`config.mk`:
```
export PLATFORM = asap7
export DESIGN_NAME = tile_fetch_arbiter
export DESIGN_NICKNAME = d
export VERILOG_FILES = /design/src/rtl/tile_pkg.sv /design/src/rtl/tile_fetch_arbiter_rr_pick.sv /design/src/rtl/tile_fetch_arbiter.sv
export SDC_FILE = /design/constraint.sdc
export NUM_CORES = 1
export LEC_CHECK = 0
export ABC_AREA = 1
export ABC_CLOCK_PERIOD_IN_PS = 1143
export BUFFER_PORTS_ARGS = -buffer_cell BUFx3_ASAP7_75t_R
export CAP_MARGIN = 20
export CELL_PAD_IN_SITES_DETAIL_PLACEMENT = 0
export CELL_PAD_IN_SITES_GLOBAL_PLACEMENT = 2
export CORE_MARGIN = 1
export CORE_UTILIZATION = 30
export CORNER = WC
export DETAILED_ROUTE_END_ITERATION = 16
export PLACE_DENSITY_LB_ADDON = 0.12
export SYNTH_ARGS = -nofsm -noshare
export SYNTH_HDL_FRONTEND = slang
export SYNTH_SLANG_ARGS = --single-unit
```
`constraint.sdc`:
```
# times in ps, capacitances in fF
create_clock -name i_clk -period 1143 [get_ports i_clk]
set_input_delay 114.3 -clock i_clk [delete_from_list [all_inputs] [get_ports i_clk]]
set_output_delay 114.3 -clock i_clk [all_outputs]
set_load 2 [all_outputs]
```
`src/rtl/tile_pkg.sv`:
```
// Shared constants and encodings for the tile fetch path between the pixel
// pipeline requesters and the tile_data ROM.
package tile_pkg;

  localparam int TILE_NO_W = 4;
  localparam int TILE_XY_W = 2;
  localparam int MIRROR_W  = 2;
  localparam int RGB_W     = 24;

  localparam logic [MIRROR_W-1:0] MIRROR_NO = 2'd0;
  localparam logic [MIRROR_W-1:0] MIRROR_H  = 2'd1;
  localparam logic [MIRROR_W-1:0] MIRROR_V  = 2'd2;
  localparam logic [MIRROR_W-1:0] MIRROR_VH = 2'd3;

  typedef enum logic [1:0] {
    ST_IDLE  = 2'd0,
    ST_ISSUE = 2'd1,
    ST_WAIT  = 2'd2
  } state_e;

endpackage

```
`src/rtl/tile_fetch_arbiter_rr_pick.sv`:
```
// Combinational round-robin picker: returns the first eligible index strictly
// after the pointer, wrapping around.
module rr_pick #(
  parameter int N  = 3,
  parameter int IW = (N > 1) ? $clog2(N) : 1
) (
  input  logic [N-1:0]  i_eligible,
  input  logic [IW-1:0] i_ptr,
  output logic          o_found,
  output logic [IW-1:0] o_index
);

  function automatic logic [IW-1:0] wrap_idx(input logic [IW-1:0] p, input int off);
    int s;
    s = (int'(p) + off) % N;
    return IW'(s);
  endfunction

  // Scan farthest-first so the nearest eligible index after the pointer wins.
  always_comb begin
    o_found = 1'b0;
    o_index = {IW{1'b0}};
    for (int i = N; i >= 1; i--) begin
      o_found = o_found | i_eligible[wrap_idx(i_ptr, i)];
      o_index = i_eligible[wrap_idx(i_ptr, i)] ? wrap_idx(i_ptr, i) : o_index;
    end
  end

endmodule

```
`src/rtl/tile_fetch_arbiter.sv`:
```
// Round-robin arbiter sharing one tile_data read path; one outstanding fetch,
// IDLE->ISSUE->WAIT, one-hot ack with RGB, and a WAIT timeout that acks with error.
module tile_fetch_arbiter
  import tile_pkg::*;
#(
  parameter int NUM_REQ = 3,
  parameter int TIMEOUT = 16
) (
  input  logic                          i_clk,
  input  logic                          i_rst_n,
  input  logic [NUM_REQ-1:0]            i_req,
  input  logic [NUM_REQ*TILE_NO_W-1:0]  i_req_tile_no,
  input  logic [NUM_REQ*TILE_XY_W-1:0]  i_req_tile_x,
  input  logic [NUM_REQ*TILE_XY_W-1:0]  i_req_tile_y,
  input  logic [NUM_REQ*MIRROR_W-1:0]   i_req_mirror,
  output logic [NUM_REQ-1:0]            o_ack,
  output logic [RGB_W-1:0]              o_rgb_data,
  output logic                          o_err,
  output logic [TILE_NO_W-1:0]          o_tile_no,
  output logic [TILE_XY_W-1:0]          o_tile_x,
  output logic [TILE_XY_W-1:0]          o_tile_y,
  output logic [MIRROR_W-1:0]           o_mirror,
  output logic                          o_tile_read,
  input  logic [RGB_W-1:0]              i_tile_rgb,
  input  logic                          i_tile_valid
);

  localparam int IDX_W = (NUM_REQ > 1) ? $clog2(NUM_REQ) : 1;
  localparam int CNT_W = $clog2(TIMEOUT);

  state_e                 state_q, state_d;
  logic [IDX_W-1:0]       ptr_q, ptr_d;
  logic [IDX_W-1:0]       grant_q, grant_d;
  logic [CNT_W-1:0]       cnt_q, cnt_d;
  logic [TILE_NO_W-1:0]   tile_no_q, tile_no_d;
  logic [TILE_XY_W-1:0]   tile_x_q, tile_x_d;
  logic [TILE_XY_W-1:0]   tile_y_q, tile_y_d;
  logic [MIRROR_W-1:0]    mirror_q, mirror_d;
  logic [RGB_W-1:0]       rgb_q, rgb_d;
  logic [NUM_REQ-1:0]     ack_q, ack_d;
  logic                   err_q, err_d;
  logic                   tile_read_q, tile_read_d;

  logic [NUM_REQ-1:0]     eligible_s;
  logic                   pick_found_s;
  logic [IDX_W-1:0]       pick_idx_s;
  logic [TILE_NO_W-1:0]   req_tile_no_s [NUM_REQ];
  logic [TILE_XY_W-1:0]   req_tile_x_s  [NUM_REQ];
  logic [TILE_XY_W-1:0]   req_tile_y_s  [NUM_REQ];
  logic [MIRROR_W-1:0]    req_mirror_s  [NUM_REQ];

  function automatic logic [NUM_REQ-1:0] onehot(input logic [IDX_W-1:0] idx);
    logic [NUM_REQ-1:0] v;
    v      = {NUM_REQ{1'b0}};
    v[idx] = 1'b1;
    return v;
  endfunction

  for (genvar g = 0; g < NUM_REQ; g++) begin : g_unpack
    assign req_tile_no_s[g] = i_req_tile_no[g*TILE_NO_W +: TILE_NO_W];
    assign req_tile_x_s[g]  = i_req_tile_x[g*TILE_XY_W +: TILE_XY_W];
    assign req_tile_y_s[g]  = i_req_tile_y[g*TILE_XY_W +: TILE_XY_W];
    assign req_mirror_s[g]  = i_req_mirror[g*MIRROR_W +: MIRROR_W];
  end

  // The requester being acked this cycle cannot win again until next cycle.
  assign eligible_s = i_req & ~ack_q;

  rr_pick #(.N(NUM_REQ), .IW(IDX_W)) u_rr_pick (
    .i_eligible (eligible_s),
    .i_ptr      (ptr_q),
    .o_found    (pick_found_s),
    .o_index    (pick_idx_s)
  );

  // Next-state, field capture, timeout count and registered-output values.
  always_comb begin
    state_d     = state_q;
    ptr_d       = ptr_q;
    grant_d     = grant_q;
    cnt_d       = cnt_q;
    tile_no_d   = tile_no_q;
    tile_x_d    = tile_x_q;
    tile_y_d    = tile_y_q;
    mirror_d    = mirror_q;
    rgb_d       = rgb_q;
    ack_d       = {NUM_REQ{1'b0}};
    err_d       = 1'b0;
    tile_read_d = 1'b0;
    case (state_q)
      ST_IDLE: begin
        if (pick_found_s) begin
          grant_d     = pick_idx_s;
          ptr_d       = pick_idx_s;
          tile_no_d   = req_tile_no_s[pick_idx_s];
          tile_x_d    = req_tile_x_s[pick_idx_s];
          tile_y_d    = req_tile_y_s[pick_idx_s];
          mirror_d    = req_mirror_s[pick_idx_s];
          tile_read_d = 1'b1;
          state_d     = ST_ISSUE;
        end else begin
          state_d = ST_IDLE;
        end
      end
      ST_ISSUE: begin
        cnt_d = {CNT_W{1'b0}};
        if (i_tile_valid) begin
          rgb_d   = i_tile_rgb;
          ack_d   = onehot(grant_q);
          state_d = ST_IDLE;
        end else begin
          state_d = ST_WAIT;
        end
      end
      ST_WAIT: begin
        // Valid takes priority over a timeout landing in the same cycle.
        if (i_tile_valid) begin
          rgb_d   = i_tile_rgb;
          ack_d   = onehot(grant_q);
          state_d = ST_IDLE;
        end else if (cnt_q == CNT_W'(TIMEOUT - 1)) begin
          rgb_d   = {RGB_W{1'b0}};
          ack_d   = onehot(grant_q);
          err_d   = 1'b1;
          state_d = ST_IDLE;
        end else begin
          cnt_d = cnt_q + {{(CNT_W-1){1'b0}}, 1'b1};
        end
      end
      default: begin
        state_d = ST_IDLE;
      end
    endcase
  end

  // State and output registers with synchronous active-low reset.
  always_ff @(posedge i_clk) begin
    if (!i_rst_n) begin
      state_q     <= ST_IDLE;
      ptr_q       <= IDX_W'(NUM_REQ - 1);
      grant_q     <= {IDX_W{1'b0}};
      cnt_q       <= {CNT_W{1'b0}};
      tile_no_q   <= {TILE_NO_W{1'b0}};
      tile_x_q    <= {TILE_XY_W{1'b0}};
      tile_y_q    <= {TILE_XY_W{1'b0}};
      mirror_q    <= MIRROR_NO;
      rgb_q       <= {RGB_W{1'b0}};
      ack_q       <= {NUM_REQ{1'b0}};
      err_q       <= 1'b0;
      tile_read_q <= 1'b0;
    end else begin
      state_q     <= state_d;
      ptr_q       <= ptr_d;
      grant_q     <= grant_d;
      cnt_q       <= cnt_d;
      tile_no_q   <= tile_no_d;
      tile_x_q    <= tile_x_d;
      tile_y_q    <= tile_y_d;
      mirror_q    <= mirror_d;
      rgb_q       <= rgb_d;
      ack_q       <= ack_d;
      err_q       <= err_d;
      tile_read_q <= tile_read_d;
    end
  end

  assign o_ack       = ack_q;
  assign o_err       = err_q;
  assign o_rgb_data  = rgb_q;
  assign o_tile_no   = tile_no_q;
  assign o_tile_x    = tile_x_q;
  assign o_tile_y    = tile_y_q;
  assign o_mirror    = mirror_q;
  assign o_tile_read = tile_read_q;

endmodule
```
==> reports/metrics.csv, run 1 <==
stage;metric;value;unit
cts;Post-CTS Hold Buffers;0;
pwr;total power;0.214;mW
cts;CTS tree;done;
cells_and_area;share of cells above drive strength 1;29.4;%
cells_and_area;post-route cell area;50.8;um2
cts;root buffer cell;BUFx4;
critical_path;Setup crit end kind;flop;
timing;Final Hold Violating Endpoints;0;
floorplan;number of I/O pins;99;
pwr;Leakage;634;nW
cells_and_area;Antenna Cells;0;
route;final wirelength;928;um
grt;M3 Resource Use GR;12.2;%
yosys;unique cell type count in the Yosys netlist;26;
placement;DP Wirelength;698;um
cts;clock sink count;48;
route;DR iter-0 viols;53;
timing;slew margin rel.;26.4;%
grt;GR Overflow Total;0;
timing;Max Clk Rate;1.51;GHz
critical_path;WS Path Type;reg -> reg;
yosys;sequential share of the synthesized area;34.4;%
timing;RSZ-0062 raised after global routing;false;
cts;post_cts resized;0;
cts;htree depth;2;
route;drt pass-1 iters;2;
floorplan;Core ar.;132;um2
hold_path;Worst Hold Depth;3;
timing;skew final;4.70;ps
cts;cts bufs inserted;5;
critical_path;WP data arrival;723;ps
hold_path;min-delay src;i_req_tile_y[4];
route;Residual DRC;0;
grt;busiest grt layer;M2;
grt;first-pass GRT wire length;1.45;mm
timing;fin crit share;58.1;%
timing;Max Slew Vio Count;0;
yosys;Post-Syn Area;40.6;um2
pwr;Flop pwr share;32.6;%
placement;Routability Congestion;0.550;
route;via/cell ratio;5.85;
floorplan;die area;186;um2
critical_path;R2R depth;8;
critical_path;startpoint types;flop;
timing;crit path time final;664;ps
pwr;sw frac;43.9;%
pwr;Int Power;0.119;mW
timing;worst hold margin;56.8;ps
timing;slew of the pin with the lowest slew margin;236;ps
cells_and_area;nets;501;
critical_path;Crit Path Max Fanout;15;
yosys;syn_area_per_cell;0.114;um2
grt;pin count of the biggest net entering global routing;35;
route;post-DR wirelength/cell;1.76;um
yosys;Top FF cell, synth;DFFHQNx1;
critical_path;Reg2Reg Setup Slack;479;ps
critical_path;Worst Path Required;1202;ps
timing;Final WS setup;479;ps
grt;grt M2 use;13.6;%
yosys;Cells after Synth;356;
critical_path;Crit Reg-Reg Endpoint;o_tile_no[3];
placement;port bufs;98;
route;Antenna Nets Post-Route;0;
yosys;synthesis warning total;1;
placement;dpl ws;488;ps
hold_path;Hold Crit Class;in -> reg;
cts;CTS max path bufs;2;
cts;setup bufs post-CTS;0;
grt;all-layer global routing usage;6.22;%
cells_and_area;most common cell after layout, fill and taps aside;BUFx3;
timing;# setup viols final;0;
placement;placement-stage cell area;50.1;um2
yosys;#FFs+latches synth;48;
pwr;peak supply drop;922;uV
pwr;Gate power share;57.4;%
grt;M4 Use GR;2.34;%
job;max_cap viols;0;
grt;vias in the first global route;3141;
yosys;syn nets;416;
cells_and_area;Area Growth Syn to Fin;25.1;%
floorplan;Initial Util;30.9;%
yosys;Post-synth ARST share;0;%
route;total number of vias;3076;
pwr;Clk pwr share;10.0;%
hold_path;Hold EP;o_tile_y[0];
cts;Clock Latency Late Sink;84;ps
critical_path;Worst R2R Start;ptr_q[0];
status;status;complete, no violations;
pwr;pwr dens;4200;nW/um2
cells_and_area;Filler cells;748;
floorplan;Die X;13.6;um
cts;Clock Pin Slew Worst Setup and Hold Paths;41;ps
floorplan;die height;13.6;um
floorplan;FP Rows;42;
cells_and_area;commonest cells after routing, fill and taps aside;BUFx3 (98), INVx1 (81), DFFHQNx1 (48);
pwr;sw power;0.0938;mW
timing;Fin Setup TNS;0;ps
-- worst max path at each step --
stage / startpoint / to / slack, ps
after floorplan: ptr_q[1] / o_mirror[0] / 693
after global placement: ptr_q[0] / o_mirror[0] / 502
after detailed placement: ptr_q[0] / o_tile_no[3] / 488
after CTS: ptr_q[0] / o_tile_no[3] / 479
after global routing: ptr_q[0] / o_tile_no[3] / 447
final: ptr_q[0] / o_tile_no[3] / 479
-- sequential cells by signal, summed over array words and instances, names as in the netlist --
signal and flops:
cnt_q 4, grant_q 1, o_ack 3, o_err 1, o_mirror 2, o_rgb_data 24
o_tile_no 4, o_tile_read 1, o_tile_x 2, o_tile_y 2, ptr_q 2, state_q 2
-- layout make-up --
type                       instances  area [um2]  area share [%]
multi-input combinational        203        21.2            41.7
inverter                          83        3.67            7.23
timing repair buffer             100        8.72            17.2
tap                               84        2.45            4.82
sequential                        48        14.0            27.5
clock buffer                       8       0.773            1.52
-- cell usage after synthesis, drive strengths merged (3+ instances only) --
master	n	area share, %
INV	83	9.0
DFFHQN	48	34
NAND2	39	8.5
AOI21	33	9.5
OAI21	28	8.0
AND3	27	5.8
AO21	26	5.6
BUF	22	4.3
NOR2	12	2.9
AOI211	11	4.7
AND2	7	1.5
AND4	5	1.3
OA21	5	1.3
OA211	3	0.86
-- power groups by stage --
stage	sequential (mW)	combinational, mW	clock [mW]
floorplan	0.0698	0.101	0
global placement	0.0717	0.123	0
detailed placement	0.0717	0.123	0
CTS	0.0698	0.124	0.0220
global route	0.0707	0.130	0.0229
finish	0.0697	0.123	0.0213
-- routing by layer --
metal / vias up / wire [um]
M5: 0 / 59
M1: 1293 / -
M2: 1574 / 373
M6: 0 / 0
M3: 143 / 421
M7: - / 0
M4: 66 / 73
-- through the flow --
stage / std cells / utilization [%]
2_1_floorplan: 356 / -
3_3_place_gp: 518 / 38.0
3_5_place_dp: 518 / 38.0
4_1_cts: 526 / 38.6
5_1_grt: 526 / 38.6
6_report: 526 / 38.6
-- cell families after synthesis --
logic type / share of synthesized area, %
compound gates: 30.3
buf+inv: 13.3
simple gates: 21.1
flops: 34.4
xor+xnor: 0.825
-- critical path, stage by stage (launching register included) --
cell and delay, ps:
DFFHQNx1 127, XOR2x1 62, NOR2x1 97, OAI21x1 116, NAND2x1 66, OAI21x1 45
NOR2x2 70, AOI21x1 30, OAI21x1 21
(Power assumes the default switching activity.)
==> run 2, diff against run 1 <==
- ABC_CLOCK_PERIOD_IN_PS: 1143 -> 680
- clock period: 1143 -> 680 ps (I/O delays scaled with it)
==> run 2 against run 1 <==
Net effect:
- critical path depth is 2 higher
- via count is 1.7% lower
- combinational power is 67% higher
- core utilization is 0.055 points higher
- wire length is 2.2% lower
- design area is 0.14% higher
- global-route usage is 0.088 points lower
- clock skew is 1.4 ps higher
- register-to-register slack worse by 360 ps
- cell count is 0.19% higher
- total power is 67% higher
- sequential share of layout area hardly changed
- critical path type unchanged
- largest cell class unchanged
- largest power group unchanged
==> reports/metrics.csv, run 2 (synthesized netlist as in run 1, its figures left out) <==
stage;metric;value;unit;change
status;status;complete, no violations;;
floorplan;Initial Util;30.9;%;unchanged
cells_and_area;area occupied by multi-input gates;21.2;um2;unchanged
cts;cts bufs inserted;5;;unchanged
grt;first-pass GRT wire length;1.41;mm;-2.6%
cts;Post-CTS Hold Buffers;0;;unchanged
route;DR iter-0 viols;59;;+11%
timing;Max Slew Vio Count;0;;unchanged
timing;RSZ-0062 raised after global routing;false;;
cells_and_area;share of cells above drive strength 1;29.6;%;+0.16 points
cells_and_area;Antenna Cells;0;;unchanged
cts;root buffer cell;BUFx4;;
route;highest metal used;M5;;
hold_path;Hold Crit Class;in -> reg;;
pwr;total power;0.357;mW;+67%
grt;all-layer global routing usage;6.13;%;-0.088 points
timing;crit path time final;557;ps;-107 ps
pwr;Leakage;635;nW;+0.26%
timing;# setup viols final;0;;unchanged
critical_path;WP data arrival;617;ps;-106 ps
timing;fin crit share;81.9;%;+24 points
cts;clock sink count;48;;unchanged
critical_path;WS Path Type;reg -> reg;;
route;post-DR wirelength/cell;1.72;um;-2.3%
route;M3 wire length;405;um;-3.8%
placement;Routability Congestion;0.535;;-2.7%
timing;worst hold margin;7.90;ps;-48.9 ps
pwr;peak supply drop;1560;uV;+69%
timing;Fin Setup TNS;0;ps;unchanged
cts;Clock Pin Slew Worst Setup and Hold Paths;42;ps;about the same
critical_path;startpoint types;flop;;
cells_and_area;nets;502;;+0.20%
floorplan;die area;186;um2;unchanged
route;Residual DRC;0;;unchanged
route;M4 routed WL;62;um;-15%
critical_path;Crit Path Max Fanout;11;;-4
floorplan;FP Rows;42;;unchanged
cells_and_area;final core occ;38.7;%;+0.055 points
cells_and_area;max FFs per register;24;;unchanged
route;via/cell ratio;5.74;;-1.8%
cells_and_area;Area Growth Syn to Fin;25.3;%;
timing;slew of the pin with the lowest slew margin;271;ps;+35.5 ps
cells_and_area;post-route cell area;50.9;um2;+0.14%
floorplan;die height;13.6;um;unchanged
cts;CTS max path bufs;2;;unchanged
placement;port bufs;98;;unchanged
timing;skew final;6.10;ps;+1.41 ps
cts;Clock Latency Late Sink;87;ps;+3 ps
timing;Max Clk Rate;1.80;GHz;+19%
floorplan;number of I/O pins;99;;unchanged
cells_and_area;Filler cells;747;;-0.13%
job;max_cap viols;0;;unchanged
route;total number of vias;3025;;-1.7%
cts;htree depth;2;;unchanged
cts;post_cts resized;0;;unchanged
critical_path;Worst Path Required;741;ps;-462 ps
route;wl on M2;377;um;+1.1%
placement;placement-stage cell area;50.2;um2;+0.23%
route;final wirelength;908;um;-2.2%
critical_path;Reg2Reg Setup Slack;123;ps;-356 ps
grt;pin count of the biggest net entering global routing;47;;+34%
cells_and_area;register area;14.0;um2;unchanged
critical_path;Setup crit end kind;flop;;
pwr;pwr dens;7020;nW/um2;+67%
floorplan;Core ar.;132;um2;unchanged
cts;setup bufs post-CTS;0;;unchanged
route;Antenna Nets Post-Route;0;;unchanged
cells_and_area;most common cell after layout, fill and taps aside;BUFx3;;
grt;GR Overflow Total;0;;unchanged
route;drt pass-1 iters;3;;+1
timing;Final Hold Violating Endpoints;0;;unchanged
grt;vias in the first global route;3020;;-3.9%
timing;slew margin rel.;15.3;%;-11 points
placement;DP Wirelength;685;um;-1.8%
floorplan;Die X;13.6;um;unchanged
cts;CTS tree;done;;
cells_and_area;commonest cells after routing, fill and taps aside;BUFx3 (98), INVx1 (81), DFFHQNx1 (48);;
## run 2: cell types whose count changed in the layout (fill, tap and decap cells not counted), sizes merged
cell,change
INV,+3
BUF,-2
## run 2: through the flow
step                      worst slack (ps)  cells
final                                  123    527
after global routing                  86.3    527
after CTS                              118    527
after floorplan                        230    356
after global placement                 133    519
after detailed placement               126    519
## run 2: final cells by class
cell class / count / area share [%]
timing repair buffer: 101 / 17.4
multi-input combinational: 203 / 41.7
clock inverter: 3 / 0.430
clock buffer: 5 / 1.00
sequential: 48 / 27.5
tap: 84 / 4.81
inverter: 83 / 7.22
## run 2: path summary, 6_finish.rpt
check,end,from,cells after the start
min,o_mirror[0],i_req_mirror[4],3
max,o_tile_no[2],ptr_q[0],10
max reg2reg,o_tile_no[2],ptr_q[0],10
min reg2reg,o_ack[1],grant_q[1],1
## run 2: worst max-delay path: stages (launching register included)
cell      delay, ps
DFFHQNx1        130
INVx3            35
NAND2x2          39
NOR2x1           33
INVx1            21
NAND2x1          16
OAI21x1          74
NAND2x1         102
AOI21x1          38
OAI21x1          22
OAI21x1          17
## run 2: routing by layer
layer / global-route usage (%) / vias to the layer above
M1: - / 1295
M3: 11.6 / 131
M5: 3.09 / 0
M6: 0 / 0
M2: 13.1 / 1532
M4: 2.32 / 67
M7: 0 / -
## run 2: where the power goes
part	internal, mW	switching, mW	total (mW)
Sequential	0.101	0.0152	0.117
Combinational	0.0844	0.121	0.206
Clock	0.0120	0.0229	0.0349
==> run 3, diff against run 2 <==
- ABC_CLOCK_PERIOD_IN_PS: 680 -> 500
- CORE_UTILIZATION: 30 -> 28
- clock period: 680 -> 500 ps (I/O delays scaled with it)
==> run 3 against run 2 <==
Net effect:
- non-clock buffer count increased by 20
- combinational power increased by 45%
- sequential share of layout area decreased by 1.1 points
- total power increased by 42%
- via count increased by 1.3%
- die area increased by 6.1%
- maximum frequency increased by 17%
- hold slack got worse by 0.76 ps
- highest routed layer unchanged
==> reports/metrics.csv, run 3 (synthesized netlist as in run 1, its figures left out) <==
stage;metric;value;unit;change
status;status;complete, no violations;;
floorplan;Die X;14.0;um;+3.0%
timing;crit path time final;477;ps;-79.4 ps
cells_and_area;nets;523;;+4.2%
cells_and_area;Antenna Cells;0;;unchanged
route;wl on M2;381;um;+1.1%
timing;Max Clk Rate;2.10;GHz;+17%
critical_path;Worst Path Required;561;ps;-180 ps
cells_and_area;max FFs per register;24;;unchanged
cells_and_area;commonest cells after routing, fill and taps aside;BUFx3 (98), INVx1 (80), DFFHQNx1 (48);;
placement;port bufs;98;;unchanged
timing;Max Slew Vio Count;0;;unchanged
cts;Clock Latency Late Sink;87;ps;about the same
timing;slew of the pin with the lowest slew margin;216;ps;-55.0 ps
cts;cts bufs inserted;5;;unchanged
cts;Clock Pin Slew Worst Setup and Hold Paths;44;ps;+2 ps
critical_path;Crit Path Max Fanout;13;;+2
grt;GR Overflow Total;0;;unchanged
pwr;peak supply drop;2040;uV;+31%
route;post-DR wirelength/cell;1.69;um;-2.1%
critical_path;startpoint types;flop;;
timing;# setup viols final;0;;unchanged
grt;vias in the first global route;3156;;+4.5%
critical_path;WS Path Type;reg -> reg;;
job;max_cap viols;0;;unchanged
cts;root buffer cell;BUFx4;;
route;drt pass-1 iters;3;;unchanged
timing;skew final;6.26;ps;+0.159 ps
placement;Routability Congestion;0.542;;+1.4%
cells_and_area;Non-Filler Instances;552;;+4.7%
grt;pin count of the biggest net entering global routing;49;;+4.3%
critical_path;WP data arrival;538;ps;-80 ps
floorplan;Initial Util;28.5;%;-2.3 points
cts;CTS tree;done;;
floorplan;FP Rows;44;;+4.8%
cts;CTS max path bufs;2;;unchanged
critical_path;Setup crit end kind;flop;;
pwr;pwr dens;9540;nW/um2;+36%
cells_and_area;share of cells above drive strength 1;33.2;%;+3.6 points
cts;clock sink count;48;;unchanged
grt;all-layer global routing usage;5.85;%;-0.28 points
timing;worst hold margin;7.14;ps;-0.762 ps
route;M3 wire length;416;um;+2.7%
route;M4 routed WL;96;um;+55%
grt;first-pass GRT wire length;1.46;mm;+2.9%
timing;RSZ-0062 raised after global routing;false;;
cells_and_area;most common cell after layout, fill and taps aside;BUFx3;;
route;Antenna Nets Post-Route;0;;unchanged
floorplan;die height;14.0;um;+3.0%
hold_path;Hold Crit Class;in -> reg;;
cts;htree depth;2;;unchanged
timing;fin crit share;95.5;%;+14 points
timing;Final Hold Violating Endpoints;0;;unchanged
floorplan;number of I/O pins;99;;unchanged
cells_and_area;Area Growth Syn to Fin;30.5;%;
route;final wirelength;931;um;+2.5%
route;total number of vias;3065;;+1.3%
pwr;Leakage;668;nW;+5.2%
route;via/cell ratio;5.55;;-3.3%
placement;Post-Place Cells;529;;+1.9%
timing;Fin Setup TNS;0;ps;unchanged
floorplan;Core ar.;142;um2;+8.2%
timing;slew margin rel.;32.5;%;+17 points
floorplan;die area;197;um2;+6.1%
route;DR iter-0 viols;44;;-25%
placement;DP Wirelength;703;um;+2.6%
route;Residual DRC;0;;unchanged
==> run 3: layer usage <==
layer | vias up | track usage, % | part of all wire, %
M4 | 49 | 3.54 | 10
M1 | 1338 | - | -
M6 | 0 | 0 | 0
M2 | 1545 | 12.5 | 41
M5 | 0 | 1.96 | 4.0
M3 | 133 | 10.8 | 45
M7 | - | 0 | 0
==> run 3: area by class of cell <==
type | count | area, um2
Clock buffer | 6 | 0.627
Tap cell | 88 | 2.57
Fill cell | 768 | 89.4
Sequential cell | 48 | 14.0
Timing Repair Buffer | 121 | 10.5
Clock inverter | 2 | 0.175
Multi-Input combinational cell | 204 | 21.4
Inverter | 83 | 3.69
==> run 3: where the power goes <==
part	switching (mW)	total, mW	internal, mW
logic	0.172	0.298	0.126
clock network	0.0310	0.0498	0.0188
registers	0.0195	0.158	0.138
total	0.223	0.506	0.282
==> run 3: timing repair <==
item / in CTS / in global routing
gates resized for setup: 0 / 3
endpoints found under the setup margin: 0 / 11
hold endpoints to repair: 11 / 1
setup buffers: 0 / 2
hold buffers: 11 / 1
==> run 3: final timing paths <==
path	depth (start not counted)	slack, ps	start	endpoint
worst max-delay path	9	23	ptr_q[0]	o_tile_x[0]
worst min-delay path	3	7	i_tile_rgb[14]	o_rgb_data[14]
worst max register to register	9	23	ptr_q[0]	o_tile_x[0]
worst min register to register	1	95	grant_q[1]	o_ack[0]
==> run 3: metrics by stage <==
stage	total power, mW	area [um2]	utilization, %	setup WS [ps]
floorplan	0.391	40.6	-	50.4
global placement	0.456	50.9	35.7	15.0
detailed placement	0.455	50.9	35.7	10.2
CTS	0.505	52.5	36.9	1.17
global route	0.530	53.0	37.2	0.0457
finish	0.506	53.0	37.2	22.7
==> run 3: critical path, cell delays in order (launching register included) <==
cell and delay, ps:
DFFHQNx1 112, BUFx2 52, NAND2x1 37, OAI21x1 24
OAI21x1 40, BUFx6f 49, AOI21x1 28, NOR2x2 56
AOI21x1 30, OAI21x1 21
